===== src/rtl/dcache_snoop_responder_pkg.sv =====
// Shared types and geometry for the dcache snoop responder.
// Address layout: {tag, set index, block word offset, byte offset}.
package dcache_snoop_responder_pkg;

    localparam int SETS  = 8;
    localparam int WAYS  = 2;
    localparam int WORDS = 2;
    localparam int IDXW  = $clog2(SETS);
    localparam int TAGW  = 32 - IDXW - 3;
    localparam int WAYW  = (WAYS > 1) ? $clog2(WAYS) : 1;

    typedef enum logic [2:0] {
        ST_IDLE   = 3'd0,
        ST_WB1    = 3'd1,
        ST_WB2    = 3'd2,
        ST_UPDATE = 3'd3,
        ST_INVAL  = 3'd4
    } snoop_state_t;

    typedef struct packed {
        logic [TAGW-1:0] tag;
        logic [IDXW-1:0] idx;
        logic            blkoff;
        logic [1:0]      bytoff;
    } dcache_addr_t;

    function automatic logic [31:0] block_base(input dcache_addr_t a);
        return {a.tag, a.idx, 3'b000};
    endfunction

endpackage


===== src/rtl/dcache_snoop_responder_tag_match.sv =====
// Tag compare across all ways of the indexed set; the lowest hitting way
// wins so an (illegal) multi-way hit still resolves deterministically.
module snoop_tag_match
    import dcache_snoop_responder_pkg::*;
(
    input  logic [TAGW-1:0]      tag_i,
    input  logic [WAYS*TAGW-1:0] arr_tag_i,
    input  logic [WAYS-1:0]      arr_valid_i,
    input  logic [WAYS-1:0]      arr_dirty_i,
    output logic                 hit_o,
    output logic [WAYW-1:0]      hit_way_o,
    output logic                 hit_dirty_o
);

    always_comb begin
        hit_o       = 1'b0;
        hit_way_o   = '0;
        hit_dirty_o = 1'b0;
        // Walk from the top way down so the lowest match is the last writer.
        for (int w = WAYS - 1; w >= 0; w--) begin
            if (arr_valid_i[w] && (arr_tag_i[w*TAGW +: TAGW] == tag_i)) begin
                hit_o       = 1'b1;
                hit_way_o   = WAYW'(w);
                hit_dirty_o = arr_dirty_i[w];
            end
        end
    end

endmodule


===== src/rtl/dcache_snoop_responder.sv =====
// Cache-side snoop responder: answers coherence snoops, streams dirty blocks
// out for writeback, downgrades M->S or invalidates, and stalls the dcache FSM.
//
// state   | meaning
// --------+-------------------------------------------------------------
// IDLE    | watching ccwait/ccinv against the live arrays
// WB1     | presenting captured word0 at block base
// WB2     | presenting captured word1 at block base + 4
// UPDATE  | clearing dirty (M->S) or valid (M->I) after the writeback
// INVAL   | clearing valid on a snoop invalidate of a non-written-back line
module dcache_snoop_responder
    import dcache_snoop_responder_pkg::*;
(
    input  logic                      CLK,
    input  logic                      RST,
    input  logic                      ccwait,
    input  logic                      ccinv,
    input  logic [31:0]               ccsnoopaddr,
    input  logic                      dwait,
    output logic                      ccwrite,
    output logic [31:0]               snp_daddr,
    output logic [31:0]               snp_dstore,
    output logic                      snp_active,
    output logic [IDXW-1:0]           arr_idx,
    input  logic [WAYS*TAGW-1:0]      arr_tag,
    input  logic [WAYS-1:0]           arr_valid,
    input  logic [WAYS-1:0]           arr_dirty,
    input  logic [WAYS*WORDS*32-1:0]  arr_data,
    output logic                      upd_en,
    output logic [IDXW-1:0]           upd_idx,
    output logic [WAYW-1:0]           upd_way,
    output logic                      upd_valid,
    output logic                      upd_dirty
);

    snoop_state_t    state_q;
    logic            inv_pend_q;
    logic [IDXW-1:0] idx_q;
    logic [WAYW-1:0] way_q;
    logic [31:0]     base_q;
    logic [31:0]     word0_q;
    logic [31:0]     word1_q;

    dcache_addr_t    snoop_addr;
    logic            hit;
    logic [WAYW-1:0] hit_way;
    logic            hit_dirty;
    logic            dirty_snoop;
    logic [31:0]     hit_word0;
    logic [31:0]     hit_word1;
    logic            offset_unused;

    assign snoop_addr    = dcache_addr_t'(ccsnoopaddr);
    assign offset_unused = ^{snoop_addr.blkoff, snoop_addr.bytoff};

    snoop_tag_match u_tag_match (
        .tag_i       (snoop_addr.tag),
        .arr_tag_i   (arr_tag),
        .arr_valid_i (arr_valid),
        .arr_dirty_i (arr_dirty),
        .hit_o       (hit),
        .hit_way_o   (hit_way),
        .hit_dirty_o (hit_dirty)
    );

    assign dirty_snoop = ccwait && hit && hit_dirty;
    assign hit_word0   = arr_data[(int'(hit_way) * WORDS + 0) * 32 +: 32];
    assign hit_word1   = arr_data[(int'(hit_way) * WORDS + 1) * 32 +: 32];

    always_ff @(posedge CLK) begin
        if (RST) begin
            state_q    <= ST_IDLE;
            inv_pend_q <= 1'b0;
            idx_q      <= '0;
            way_q      <= '0;
            base_q     <= '0;
            word0_q    <= '0;
            word1_q    <= '0;
        end else begin
            case (state_q)
                ST_IDLE: begin
                    if (dirty_snoop) begin
                        state_q    <= ST_WB1;
                        inv_pend_q <= ccinv;
                        idx_q      <= snoop_addr.idx;
                        way_q      <= hit_way;
                        base_q     <= block_base(snoop_addr);
                        word0_q    <= hit_word0;
                        word1_q    <= hit_word1;
                    end else if (ccinv && hit) begin
                        state_q <= ST_INVAL;
                        idx_q   <= snoop_addr.idx;
                        way_q   <= hit_way;
                    end
                end
                // Losing ccwait mid-stream abandons the writeback; the line stays M.
                ST_WB1: begin
                    if (!ccwait) begin
                        state_q <= ST_IDLE;
                    end else begin
                        inv_pend_q <= inv_pend_q | ccinv;
                        if (!dwait) state_q <= ST_WB2;
                    end
                end
                ST_WB2: begin
                    if (!ccwait) begin
                        state_q <= ST_IDLE;
                    end else begin
                        inv_pend_q <= inv_pend_q | ccinv;
                        if (!dwait) state_q <= ST_UPDATE;
                    end
                end
                ST_UPDATE: state_q <= ST_IDLE;
                ST_INVAL:  state_q <= ST_IDLE;
                default:   state_q <= ST_IDLE;
            endcase
        end
    end

    always_comb begin
        ccwrite    = 1'b0;
        snp_daddr  = '0;
        snp_dstore = '0;
        snp_active = 1'b0;
        arr_idx    = '0;
        upd_en     = 1'b0;
        upd_idx    = '0;
        upd_way    = '0;
        upd_valid  = 1'b0;
        upd_dirty  = 1'b0;
        if (!RST) begin
            case (state_q)
                ST_IDLE: begin
                    arr_idx    = snoop_addr.idx;
                    ccwrite    = dirty_snoop;
                    snp_active = ccwait | ccinv;
                end
                ST_WB1: begin
                    arr_idx    = idx_q;
                    ccwrite    = 1'b1;
                    snp_active = 1'b1;
                    snp_daddr  = base_q;
                    snp_dstore = word0_q;
                end
                ST_WB2: begin
                    arr_idx    = idx_q;
                    ccwrite    = 1'b1;
                    snp_active = 1'b1;
                    snp_daddr  = base_q + 32'd4;
                    snp_dstore = word1_q;
                end
                ST_UPDATE: begin
                    arr_idx    = idx_q;
                    snp_active = 1'b1;
                    upd_en     = 1'b1;
                    upd_idx    = idx_q;
                    upd_way    = way_q;
                    upd_valid  = !inv_pend_q;
                end
                ST_INVAL: begin
                    arr_idx    = idx_q;
                    snp_active = 1'b1;
                    upd_en     = 1'b1;
                    upd_idx    = idx_q;
                    upd_way    = way_q;
                end
                default: ;
            endcase
        end
    end

endmodule


===== config.mk =====
export PLATFORM = ihp-sg13g2
export DESIGN_NAME = dcache_snoop_responder
export DESIGN_NICKNAME = d
export VERILOG_FILES = /design/src/rtl/dcache_snoop_responder_pkg.sv /design/src/rtl/dcache_snoop_responder_tag_match.sv /design/src/rtl/dcache_snoop_responder.sv
export SDC_FILE = /design/constraint.sdc
export NUM_CORES = 1
export LEC_CHECK = 0
export ABC_AREA = 1
export BUFFER_PORTS_ARGS = -buffer_cell sg13g2_buf_2
export CAP_MARGIN = 15
export CORE_MARGIN = 25
export CORE_UTILIZATION = 55
export DETAILED_ROUTE_END_ITERATION = 12
export PLACE_DENSITY = 0.95
export RECOVER_POWER = 50
export SLEW_MARGIN = 10
export SYNTH_ARGS = -nofsm -noshare
export SYNTH_HDL_FRONTEND = slang
export SYNTH_SLANG_ARGS = --single-unit

===== constraint.sdc =====
create_clock -name CLK -period 2.1 [get_ports CLK]
set_clock_uncertainty 0.05 [all_clocks]
set_input_delay 0.105 -clock CLK [delete_from_list [all_inputs] [get_ports CLK]]
set_output_delay 0.105 -clock CLK [all_outputs]
set_load 0.05 [all_outputs]

# Word level (Yosys, flattened, before mapping)
# Index checks and enable logic that the tools add are counted.
# totals
reg_bits	101
input_bits	221
# op_classes
n_addsub	2
n_eq_ne	11
shifts	2
muxes	37
bitwise_logic	2
n_reduce_logical	16
# ops
cell	n
one-hot mux 32 bit (2 select lines)	2
variable part select 128 x 8 -> 32 bit	1
variable part select 128 x 9 -> 32 bit	1
two-way mux 32 bit	2
== test 26 bit	2
two-way mux 3 bit	11
adder 32 x 3 -> 32 bit (second input constant)	1
two-way mux 1 bit	17
!= test 3 bit (second input constant)	3
one-hot mux 3 bit (3 select lines)	1
== test 3 x 2 -> 1 bit (second input constant)	2
one-hot mux 1 bit (2 select lines)	3
one-hot mux 3 bit (2 select lines)	1
AND reduction 3 bit	2
logical AND 1 bit	5
AND reduction 2 bit	2
nonzero test 2 bit	2
OR reduction 2 bit	2
OR reduction 4 bit	1
adder 2 x 1 -> 3 bit (second input constant)	1
== test 3 x 1 -> 1 bit (second input constant)	1
== test 3 bit (second input constant)	1
logical NOT 3 bit	1
!= test 2 x 1 -> 1 bit (second input constant)	1
3 further kinds	4

# Longest topological paths before layout
# Gate-level depths: netlist (run 1).
# logic_depth
word_depth	8
mapped_depth	18
ltp_nobuf	16

# Hierarchy
# From an unflattened synthesis (run 1), not the netlist that was laid out.
# hier_totals
cells_unflattened	906
area_unflattened_um2	12036.7
# by_module_without_submodules
module	instances	cells_each	area_per_inst_um2
dcache_snoop_responder	1	708	10382.0
snoop_tag_match	1	198	1654.7

# Least setup slack after synthesis (run 1)
# Ideal clock, no wire load.
# synth_timing
kind	input -> output
from	input port ccsnoopaddr[6]
to	output port ccwrite
arrival_ns	1.254
required_ns	1.945
path_slack_ns	0.691
cell_stages	15
path_cell_list	xor2_1 nor2_1 nand2_1 nor2_2 nand2_2 nor2_2 inv_2 a21oi_2 nand2_2 nor2_2 buf_8 inv_4 buf_8 buf_8 a21oi_2
# synth_between
elab_chain_len	8
# synth_lines
element	line_no	rtl
start, declared	dcache_snoop_responder.sv:18	input logic [31:0] ccsnoopaddr,
== test 26 bit	dcache_snoop_responder_tag_match.sv:21	if (arr_valid_i[w] && (arr_tag_i[w*TAGW +: TAGW] == tag_i)) begin
logical AND 1 bit	dcache_snoop_responder_tag_match.sv:21	
two-way mux 1 bit (2 in a row)	dcache_snoop_responder_tag_match.sv:21	
logical AND 1 bit	dcache_snoop_responder.sv:66	assign dirty_snoop = ccwait && hit && hit_dirty;
logical AND 1 bit (*)	dcache_snoop_responder.sv:66	
one-hot mux 1 bit (2 select lines) (*)	dcache_snoop_responder.sv:132	case (state_q)
two-way mux 1 bit (*)	dcache_snoop_responder.sv:131	if (!RST) begin
end, declared	dcache_snoop_responder.sv:20	output logic ccwrite,
# Mark *: on every way between the ends. The rest lies on a longest branch, timed or not.

# Worst setup path in the final report (run 1)
# layout_timing
from	input port ccsnoopaddr[26]
to	register word1_q[0]
# layout_between
elab_chain_len	7
# layout_lines
element	line_no	rtl
branches (longest 7 deep; another with adder 2 x 1 -> 3 bit)	-	
end signal, assigned	dcache_snoop_responder.sv:89	word1_q <= hit_word1;
end, declared	dcache_snoop_responder.sv:42	logic [31:0] word1_q;
# Several ways; the timed one is not identified.
# A chain may end at the register's enable or synchronous reset.

==> key figures, run 1 <==
Clocking
  • # H-tree levels: 4
  • Clock transition at the registers of the reported paths: roughly 0.030 ns
  • Worst-skew pair later-pin latency: 0.29 ns
  • Num CTS Buffers: 17
  • Clock buffer depth: 2
  • Sink Count: slightly above 100
  • Postcts setup bufs: 0
  • Clk root buf: buf_8
  • CTS tree: done

Yosys
  • Seq cells post-synth: roughly 100
  • Mapped cell area: 12300 um^2
  • Ys Warns: 1
  • Cells after Synth: around 910
  • Biggest area consumer among synthesized cells: dfrbpq_1
  • Top post-synthesis cells by area: dfrbpq_1 40%, a21oi_1 10%, o21ai_1 9.3%
  • Sequential element share of the synthesized area: between 40% and 50%
  • Yosys cell types: 29
  • Area share of the largest cell type after synthesis: about two fifths
  • Avg Synthesized Cell Area: 13.6 um^2

Global route
  • First-pass GRT wire length: between 50 and 60 mm
  • Initial antenna violation count: 0
  • Vias in the first global route: a little under 8000
  • Largest net degree at the start of global routing: 17
  • GRT overflow: 0
  • All-Layer GR Usage: between 10% and 20%

Run status
  • Status: finished, violations left
  • Failing checks: fanout limit

STA
  • Tcrit/Tclk final: between 90% and 100%
  • Slew @ Worst Pin: around 0.39 ns
  • F_max: about 0.5 GHz
  • Final Setup Violations: 0
  • RSZ-0062 raised after global routing: yes
  • Post-layout minimum cycle time: 1.99 ns
  • WHS: 0.00363 ns
  • Worst slew margin: a little over four fifths
  • Pins over their fanout limit: 1
  • Slew Viols, Final: 0
  • Hold Fails Final Rpt: 0

Placed design
  • Number of port buffers: between 200 and 300
  • Routability cong.: between 0.6 and 0.7
  • DP HPWL: between 30 and 40 mm
  • Dpl cell area: 15600 um^2

Cells and area
  • Layout cell share with drive strength beyond 1: between 20% and 30%
  • Nets@finish: 1635
  • Antenna fix cells: 0
  • Fin area: approximately 17000 um^2
  • Synthesis-to-finish area growth: 39.9%

Detailed routing
  • DR WL Metal3: around 14 mm
  • Vias: between 8000 and 9000
  • WL per Instance: around 28 um
  • Final wirelength: 39.5 mm
  • Avg Vias per Cell: 5.68
  • Wl on Metal2: 22.1 mm
  • Initial DRC count: 770
  • Router iterations before antenna repair: 5
  • Drt drc: 0
  • Metal4 WL: between 3 and 4 mm
  • Antenna-violating nets left: 0

Min path
  • Hold Path Class: in -> reg
  • Worst hold stages: 3

Setup path
  • Worst Path Arrival: approximately 2.1 ns
  • Startpoint types: primary input
  • WP data required: 2.20 ns
  • Worst R2R Path Depth: 10
  • Critical Path End Type: flip-flop
  • Crit Path Class: in -> reg
  • Critical path fanouts, max: 8

Die
  • Tapcell Cnt: 0
  • Boundary pin count: between 200 and 300
  • Die Area: 39900 um^2
  • Die X: between 150 and 200 um
  • Core area: approximately 22000 um^2
  • Rows: 39
  • Starting Density: a little under three fifths
  • Die extent in y: about 200 um

Flow run
  • Max Cap Viol: 0

Power
  • Pwr Density: ~300 nW/um^2
  • Switching Fraction: about a fifth
  • Lkg Pwr: 429 nW
  • Sw Pwr: between 1 and 1.5 mW
  • Internal Pwr Total: ~4.1 mW
  • Clk pwr share: between 30% and 40%
  • Gate power share: between 15 and 20%
  • Peak supply drop: about 3700 uV
  • Reg power frac: around 51%
-- cell usage after synthesis, drive strengths merged --
master	number
buf	63
nand3	10
nor2	86
nand2b	5
a21oi	166
dfrbpq	101
xnor2	17
tiehi	1
xor2	7
a22oi	3
inv	111
nor2b	75
tielo	1
a21o	1
o21ai	127
and3	3
nor3	33
nand2	96
-- path summary, 6_finish.rpt --
path | endpoint | startpoint | slack [ns]
setup / recovery | word1_q[0]$_SDFFE_PP0P_ | ccsnoopaddr[26] | 0.11
hold / removal | word0_q[2]$_SDFFE_PP0P_ | arr_data[66] | 0.004
setup reg to reg | word1_q[0]$_SDFFE_PP0P_ | state_q[0]$_SDFFE_PP0P_ | 0.56
hold reg to reg | base_q[29]$_SDFFE_PP0P_ | base_q[29]$_SDFFE_PP0P_ | 0.25
-- layout make-up --
class,instances,area (um^2)
clock inverters,11,59.9
fillers,953,4760
tie cells,104,755
flip-flops and latches,101,4950
repair buffers,450,4300
clock buffers,17,749
multi-input cells,629,5790
inverters,111,646
-- state kept, by name, indices dropped and copies added, names as in the netlist --
name,flops
word0_q,32
word1_q,32
base_q,29
way_q,1
inv_pend_q,1
idx_q,3
state_q,3
-- kinds of logic (layout without fill, tap and decap cells) --
group	Yosys count	in the layout	synth area share, %
and+or+nand+nor	308	308	21.1
AOI/OAI and AO/OA	297	297	23.2
buffers and inverters	174	589	12.7
DFF	101	101	40.1
xor gates and xnor gates	24	24	2.83
other	2	104	0.118
-- placed cells by master (no fill, tap or decap) --
cell type and n:
buf_2 247, nand2_1 89, tielo 3, buf_16 16, nand3_1 10, dlygate4sd3_1 55, inv_1 105, nor3_1 30
tiehi 101, nand2b_1 5, a22oi_1 3, buf_8 3, and3_1 3, nor2b_1 73, a21o_1 1, nor2b_2 2
inv_4 3, xnor2_1 17, o21ai_1 127, nor3_2 3, inv_2 14, nand2_2 7, a21oi_2 26, xor2_1 7
buf_1 139, dfrbpq_1 101, a21oi_1 140, nor2_2 19, nor2_1 67, buf_4 7
-- layer usage --
layer	global-route usage, %	vias up	part of all wire (%)
Metal1	-	3932	-
Metal2	36.5	3688	56
Metal3	16.3	456	36
Metal4	1.28	5	8.4
Metal5	0	-	0.078
-- power groups by stage --
stage	Combinational, mW	Clock, mW	Sequential (mW)
finish	0.838	1.75	2.66
global route	0.906	1.84	2.66
CTS	0.812	1.76	2.65
detailed placement	0.743	0	2.68
global placement	0.719	0	2.68
floorplan	0.440	0	2.68
-- through the flow --
stage	cells	util [%]	setup TNS [ns]	setup WS (ns)	power [mW]
finish	1423	78.4	0	0.108	5.25
global route	1423	78.4	-0.0315	-0.0296	5.40
CTS	1420	78.4	0	0.0192	5.22
detailed placement	1340	70.8	0	0.127	3.42
global placement	1338	70.8	0	0.297	3.40
floorplan	1008	-	0	0.691	3.12
-- worst max-delay path: stages --
cell	delay (ns)
dlygate4sd3_1	0.36
buf_2	0.10
inv_2	0.03
nor2_1	0.04
nor2_1	0.10
nand2_1	0.08
nor2_2	0.06
nand2_2	0.05
nor2b_2	0.08
nand2_2	0.10
a21oi_2	0.09
nand2_2	0.09
nor2_2	0.10
buf_4	0.14
buf_1	0.17
buf_1	0.18
o21ai_1	0.10
a21oi_1	0.12
-- timing repair --
| action | CTS | global route |
|---|---|---|
| hold buffers | 52 | 3 |
| endpoints found under the hold margin | 52 | 3 |
| setup endpoints to repair | 0 | 34 |
| resized for setup | 0 | 15 |
No activity file was read; power rests on OpenSTA's default activity.
==> run 2: changes to the inputs <==
--- a/config.mk
+++ b/config.mk
@@ -9,9 +9,9 @@
 export BUFFER_PORTS_ARGS = -buffer_cell sg13g2_buf_2
 export CAP_MARGIN = 15
 export CORE_MARGIN = 25
-export CORE_UTILIZATION = 55
+export CORE_UTILIZATION = 30
 export DETAILED_ROUTE_END_ITERATION = 12
-export PLACE_DENSITY = 0.95
+export PLACE_DENSITY = 0.61
 export RECOVER_POWER = 50
 export SLEW_MARGIN = 10
 export SYNTH_ARGS = -nofsm -noshare
==> run 2 against run 1 <==
  * Register-to-register slack worse by 0.02 ns
  * Largest power group unchanged
  * Critical path type unchanged
  * First-iteration DRC count shrank 42%
  * Sequential power hardly changed
  * The run still ends with fanout limit unresolved
  * Clock power hardly changed
==> key figures, run 2 (synthesis results as in run 1) <==
STA
  • F_max: 0.544 GHz (+8.4%)
  • Setup TNS: 0 ns (unchanged)
  • Hold Fails Final Rpt: 0 (unchanged)
  • Final Setup Violations: 0 (unchanged)
  • Worst setup margin: 0.262 ns (+0.154 ns)
  • Slew Viols, Final: 0 (unchanged)
  • Slew @ Worst Pin: 0.306 ns (-0.0870 ns)
  • RSZ-0062 raised after global routing: no
  • Post-layout minimum cycle time: 1.84 ns (-0.154 ns)
  • Worst slew margin: 87.8% (+3.5 points)
  • Pins over their fanout limit: 1 (unchanged)
  • Tcrit/Tclk final: 87.5% (-7.3 points)

Setup path
  • Startpoint types: primary input
  • Slowest cell on the critical path: dlygate4sd3_1
  • Critical path buffers and inverters: 7 (+1)
  • Worst Path Arrival: 1.96 ns (-0.14 ns)
  • Critical path's most frequent cell: nand2_1
  • WP data required: 2.23 ns (+0.03 ns)
  • CP delay by family, top: buffers and inverters
  • Critical Path End Type: flip-flop
  • RR Startpoint: state_q[0]$_SDFFE_PP0P_
  • Origin of the worst setup path: ccsnoopaddr[11]
  • Crit Path Class: in -> reg
  • Crit-path max cell delay: 0.39 ns (+0.03 ns)
  • CP cell instances: buf_2 > inv_1 > nand2_1 > nand2_1 > nor2_1 > nand2_1 > nor2_1 > nand2_2 > nor2_2 > inv_1 > nor2b_2 > buf_8 > buf_1 > buf_1 > nor2b_1 > a21oi_1 > dlygate4sd3_1 > a21oi_1
  • Critical path fanouts, max: 8 (unchanged)

Power
  • Sw Pwr: 1.11 mW (-0.32%)
  • Lkg Pwr: 1520 nW (+250%)
  • Pwr Density: 294 nW/um^2 (-3.3%)
  • Gate power share: 16.6% (+0.6 points)
  • Switching Fraction: 20.9% (-0.23 points)
  • Peak supply drop: 5580 uV (+50%)
  • Internal Pwr Total: 4.18 mW (+1.0%)
  • Reg power frac: 50.2% (-0.4 points)
  • Clk pwr share: 33.2% (-0.2 points)

Detailed routing
  • Wl on Metal2: 21.1 mm (-4.7%)
  • Drt drc: 0 (unchanged)
  • DR WL Metal3: 15.5 mm (+10%)
  • Antenna-violating nets left: 0 (unchanged)
  • Initial DRC count: 449 (-42%)
  • Metal4 WL: 1.28 mm (-61%)
  • Final wirelength: 37.9 mm (-4.1%)
  • Avg Vias per Cell: 5.04 (-11%)
  • Router iterations before antenna repair: 4 (-1)
  • WL per Instance: 25.8 um (-7.1%)
  • Vias: 7402 (-8.4%)

Clocking
  • Postcts setup bufs: 0 (unchanged)
  • Num CTS Buffers: 17 (unchanged)
  • # H-tree levels: 4 (unchanged)
  • Sink Count: 101 (unchanged)
  • Worst-skew pair later-pin latency: 0.30 ns (about the same)
  • Clk root buf: buf_8
  • CTS tree: done
  • Clock transition at the registers of the reported paths: 0.03 ns (about the same)
  • Clock buffer depth: 2 (unchanged)

Die
  • Die extent in y: 253 um (+27%)
  • Boundary pin count: 297 (unchanged)
  • Die Area: 63900 um^2 (+60%)
  • Starting Density: 30.5% (-26 points)
  • Rows: 53 (+36%)
  • Tapcell Cnt: 0 (unchanged)
  • Core area: 40500 um^2 (+84%)
  • Die X: 253 um (+27%)

Global route
  • GRT overflow: 0 (unchanged)
  • Initial antenna violation count: 0 (unchanged)
  • Vias in the first global route: 7542 (-1.8%)
  • First-pass GRT wire length: 55.4 mm (-2.8%)
  • Largest net degree at the start of global routing: 17 (unchanged)
  • All-Layer GR Usage: 7.66% (-5.3 points)

Cells and area
  • Synthesis-to-finish area growth: 45.7%
  • Regs by FF count: word0_q: 32 flops, word1_q: 32 flops, base_q: 29 flops
  • Layout cell share with drive strength beyond 1: 24.7% (+0.27 points)
  • Antenna fix cells: 0 (unchanged)
  • Most common cell after layout, fill and taps aside: buf_2
  • Most frequent cells in the layout: 276 x buf_2, 143 x a21oi_1, 127 x o21ai_1
  • Final core occ: 44.4% (-34 points)
  • Nets@finish: 1680 (+2.8%)

Min path
  • Hold Path Origin: ccsnoopaddr[20]
  • Hold Path Class: in -> reg

Placed design
  • Worst Setup Slack post-DPL: 0.0367 ns (-0.0908 ns)
  • DP HPWL: 31.1 mm (+3.5%)
  • Routability cong.: 0.560 (-8.7%)
  • Number of port buffers: 290 (unchanged)

Run status
  • Failing checks: fanout limit
  • Status: finished, violations left

Flow run
  • Max Cap Viol: 0 (unchanged)
[run 2: cell types whose count changed in the layout (fill, tap and decap cells not counted), sizes merged]
cell,change
buf,-1
dlygate4sd3,+46
[run 2: per-stage QoR]
stage               power, mW  cell area [um^2]  hold WS (ns)  cells
finish                   5.29             18000       0.00581   1468
global route             5.50             18000       -0.0221   1468
CTS                      5.33             17900       0.00149   1460
detailed placement       3.44             15600         0.235   1339
global placement         3.43             15600         0.226   1337
floorplan                3.12             13100         0.168   1008
[run 2: final timing paths]
check	slack (ns)	cells after the start	endpoint
max	0.26	18	word0_q[16]$_SDFFE_PP0P_
min reg2reg	0.25	2	base_q[22]$_SDFFE_PP0P_
max reg2reg	0.54	12	word0_q[13]$_SDFFE_PP0P_
min	0.006	3	base_q[20]$_SDFFE_PP0P_
[run 2: routing by layer]
layer	part of all wire [%]	GRT usage, %
Metal2	56	20.0
Metal3	41	11.3
Metal5	0.050	0
Metal4	3.4	0.213
[run 2: cell type report]
| type | count | area [um^2] |
|---|---|---|
| clock buffers | 17 | 749 |
| clock inverters | 11 | 59.9 |
| fillers | 2539 | 22500 |
| inverters | 111 | 637 |
| multi-input cells | 629 | 5760 |
| flip-flops and latches | 101 | 4950 |
| tie cells | 104 | 755 |
| repair buffers | 495 | 5060 |
[run 2: worst register-to-register path: cells and delay by family, from the launching register on]
kind                   cells  stage delay (ns)
AO/OA/AOI/OAI              2             0.17
buffers and inverters      7             0.79
flip-flops                 1             0.18
AND/OR/NAND/NOR            3             0.27
[run 2: power groups by stage]
stage                     logic, mW  clock network [mW]  registers, mW
after floorplan               0.440                   0           2.68
after global placement        0.755                   0           2.68
after detailed placement      0.763                   0           2.68
after CTS                     0.870                1.80           2.65
after global routing          0.972                1.87           2.65
final                         0.875                1.76           2.65
[run 2: repair_timing]
item | 4_1_cts | 5_1_grt
hold endpoints to repair | 70 | 8
setup endpoints to repair | 0 | 8
hold buffers | 93 | 8
resized for setup | 0 | 2
==> run 3: changes to the inputs <==
--- a/config.mk
+++ b/config.mk
@@ -12,7 +12,7 @@
 export CORE_UTILIZATION = 30
 export DETAILED_ROUTE_END_ITERATION = 12
 export PLACE_DENSITY = 0.61
-export RECOVER_POWER = 50
+export RECOVER_POWER = 100
 export SLEW_MARGIN = 10
 export SYNTH_ARGS = -nofsm -noshare
 export SYNTH_HDL_FRONTEND = slang
==> run 3 against run 2 <==
  * Power hardly changed
  * Sequential share of layout area is 0.14 points higher
  * Sequential cell count is the same
  * Fmax decreased by 1.2%
  * Clock-buffer cell count unchanged
  * Non-clock buffer count is the same
  * Critical path depth decreased by 10
  * First-iteration DRC count rose by 8.7%
  * The run still ends with fanout limit unresolved
==> key figures, run 3 (synthesis results as in run 1) <==
STA
  • Final Setup Violations: 0 (unchanged)
  • RSZ-0062 raised after global routing: no
  • F_max: 0.537 GHz (-1.2%)
  • Setup TNS: 0 ns (unchanged)
  • Pins over their fanout limit: 1 (unchanged)
  • Hold Fails Final Rpt: 0 (unchanged)
  • Tcrit/Tclk final: 88.6% (+1.1 points)
  • Worst slew margin: 88.1% (+0.30 points)
  • Post-layout minimum cycle time: 1.86 ns (+0.0231 ns)
  • Slew @ Worst Pin: 0.299 ns (-0.00755 ns)
  • Slew Viols, Final: 0 (unchanged)

Setup path
  • R2r setup slk: 0.54 ns (about the same)
  • CP cell instances: inv_1 > nand3_1 > nor2b_1 > buf_1 > buf_1 > buf_1 > nor3_1 > buf_1
  • Crit-path max cell delay: 0.24 ns (-0.15 ns)
  • Critical path fanouts, max: 8 (unchanged)
  • Crit Path Class: reg -> out
  • Critical path's most frequent cell: buf_1
  • Worst Path Arrival: 1.71 ns (-0.25 ns)
  • Critical path buffers and inverters: 5 (-2)
  • Critical Path End Type: primary output
  • CP delay by family, top: buffers and inverters
  • Slowest cell on the critical path: buf_1
  • Startpoint types: flip-flop
  • WP data required: 1.95 ns (-0.28 ns)

Detailed routing
  • Avg Vias per Cell: 5.07 (+0.65%)
  • Antenna-violating nets left: 0 (unchanged)
  • Drt drc: 0 (unchanged)
  • Vias: 7450 (+0.65%)
  • Final wirelength: 38.0 mm (+0.14%)
  • Initial DRC count: 488 (+8.7%)
  • WL per Instance: 25.9 um (+0.14%)
  • Router iterations before antenna repair: 4 (unchanged)

Placed design
  • DP HPWL: 31.1 mm (unchanged)
  • Routability cong.: 0.560 (unchanged)
  • Number of port buffers: 290 (unchanged)

Cells and area
  • Most common cell after layout, fill and taps aside: buf_2
  • Regs by FF count: word0_q: 32 flops, word1_q: 32 flops, base_q: 29 flops
  • Most frequent cells in the layout: 228 x buf_2, 163 x buf_1, 144 x a21oi_1
  • Final core occ: 44.2% (-0.23 points)
  • Synthesis-to-finish area growth: 45.0%
  • Filler cell count: 2560 (+0.83%)
  • Antenna fix cells: 0 (unchanged)
  • Nets@finish: 1680 (unchanged)
  • Layout cell share with drive strength beyond 1: 21.3% (-3.3 points)

Clocking
  • Worst-skew pair later-pin latency: 0.30 ns (about the same)
  • Postcts setup bufs: 0 (unchanged)
  • # H-tree levels: 4 (unchanged)
  • Clock transition at the registers of the reported paths: 0.03 ns (about the same)
  • CTS tree: done
  • Clock buffer depth: 2 (unchanged)
  • Num CTS Buffers: 17 (unchanged)
  • Sink Count: 101 (unchanged)
  • Clk root buf: buf_8

Die
  • Die X: 253 um (unchanged)
  • Rows: 53 (unchanged)
  • Boundary pin count: 297 (unchanged)
  • Tapcell Cnt: 0 (unchanged)
  • Starting Density: 30.5% (unchanged)
  • Die extent in y: 253 um (unchanged)
  • Die Area: 63900 um^2 (unchanged)
  • Core area: 40500 um^2 (unchanged)

Global route
  • Vias in the first global route: 7542 (unchanged)
  • First-pass GRT wire length: 55.4 mm (unchanged)
  • GRT overflow: 0 (unchanged)
  • Initial antenna violation count: 0 (unchanged)
  • All-Layer GR Usage: 7.66% (unchanged)
  • Largest net degree at the start of global routing: 17 (unchanged)

Min path
  • Hold Path Class: in -> reg

Power
  • Pwr Density: 296 nW/um^2 (+0.48%)
  • Lkg Pwr: 1520 nW (-0.10%)
  • Peak supply drop: 5580 uV (about the same)

Run status
  • Failing checks: fanout limit
  • Status: finished, violations left

Flow run
  • Max Cap Viol: 0 (unchanged)
[run 3: routing by layer]
layer | GRT usage, % | wire length, um | share of wire (%)
Metal5 | 0 | 33 | 0.087
Metal3 | 11.3 | 15600 | 41
Metal2 | 20.0 | 20800 | 55
Metal4 | 0.213 | 1540 | 4.0
[run 3: repair_timing]
action | 4_1_cts | 5_1_grt
gates resized for setup | 0 | 2
setup endpoints to repair | 0 | 8
hold buffers | 93 | 8
hold endpoints to repair | 70 | 8
[run 3: path summary, 6_finish.rpt]
| check | start | endpoint | depth (start not counted) |
|---|---|---|---|
| worst max-delay path | state_q[0]$_SDFFE_PP0P_ | snp_daddr[28] | 8 |
| worst min-delay path | ccsnoopaddr[20] | base_q[20]$_SDFFE_PP0P_ | 3 |
| worst max register to register | state_q[1]$_SDFFE_PP0P_ | word0_q[13]$_SDFFE_PP0P_ | 12 |
| worst min register to register | base_q[22]$_SDFFE_PP0P_ | base_q[22]$_SDFFE_PP0P_ | 2 |
[run 3: area by class of cell]
class	instances	area, um^2	share of cell area [%]
Inverter	111	637	3.56
Sequential cell	101	4950	27.7
Clock buffer	17	749	4.19
Timing Repair Buffer	495	4970	27.8
Tie cell	104	755	4.22
Clock inverter	11	59.9	0.335
Multi-Input combinational cell	629	5760	32.2
[run 3: power by group]
part	switching (mW)	internal [mW]
clock	0.598	1.16
sequential	0.0122	2.64
combinational	0.496	0.378
[run 3: worst register-to-register path, stage by stage, from the launching register on]
cell,delay (ns)
dfrbpq_1,0.20
inv_1,0.06
nand2_1,0.09
nor2_1,0.09
inv_1,0.07
nor2_2,0.09
buf_8,0.11
buf_8,0.08
buf_1,0.17
buf_1,0.12
buf_1,0.16
o21ai_1,0.09
a21oi_1,0.08
[run 3: stage by stage]
stage	power, mW	instances	instance area, um^2	hold slack [ns]	worst slack, ns
6_report	5.28	1468	17900	0.00926	0.239
5_1_grt	5.50	1468	17900	-0.0221	0.0367
4_1_cts	5.33	1460	17900	0.00149	0.151
3_5_place_dp	3.44	1339	15600	0.235	0.0367
3_3_place_gp	3.43	1337	15600	0.226	0.191
2_1_floorplan	3.12	1008	13100	0.168	0.691
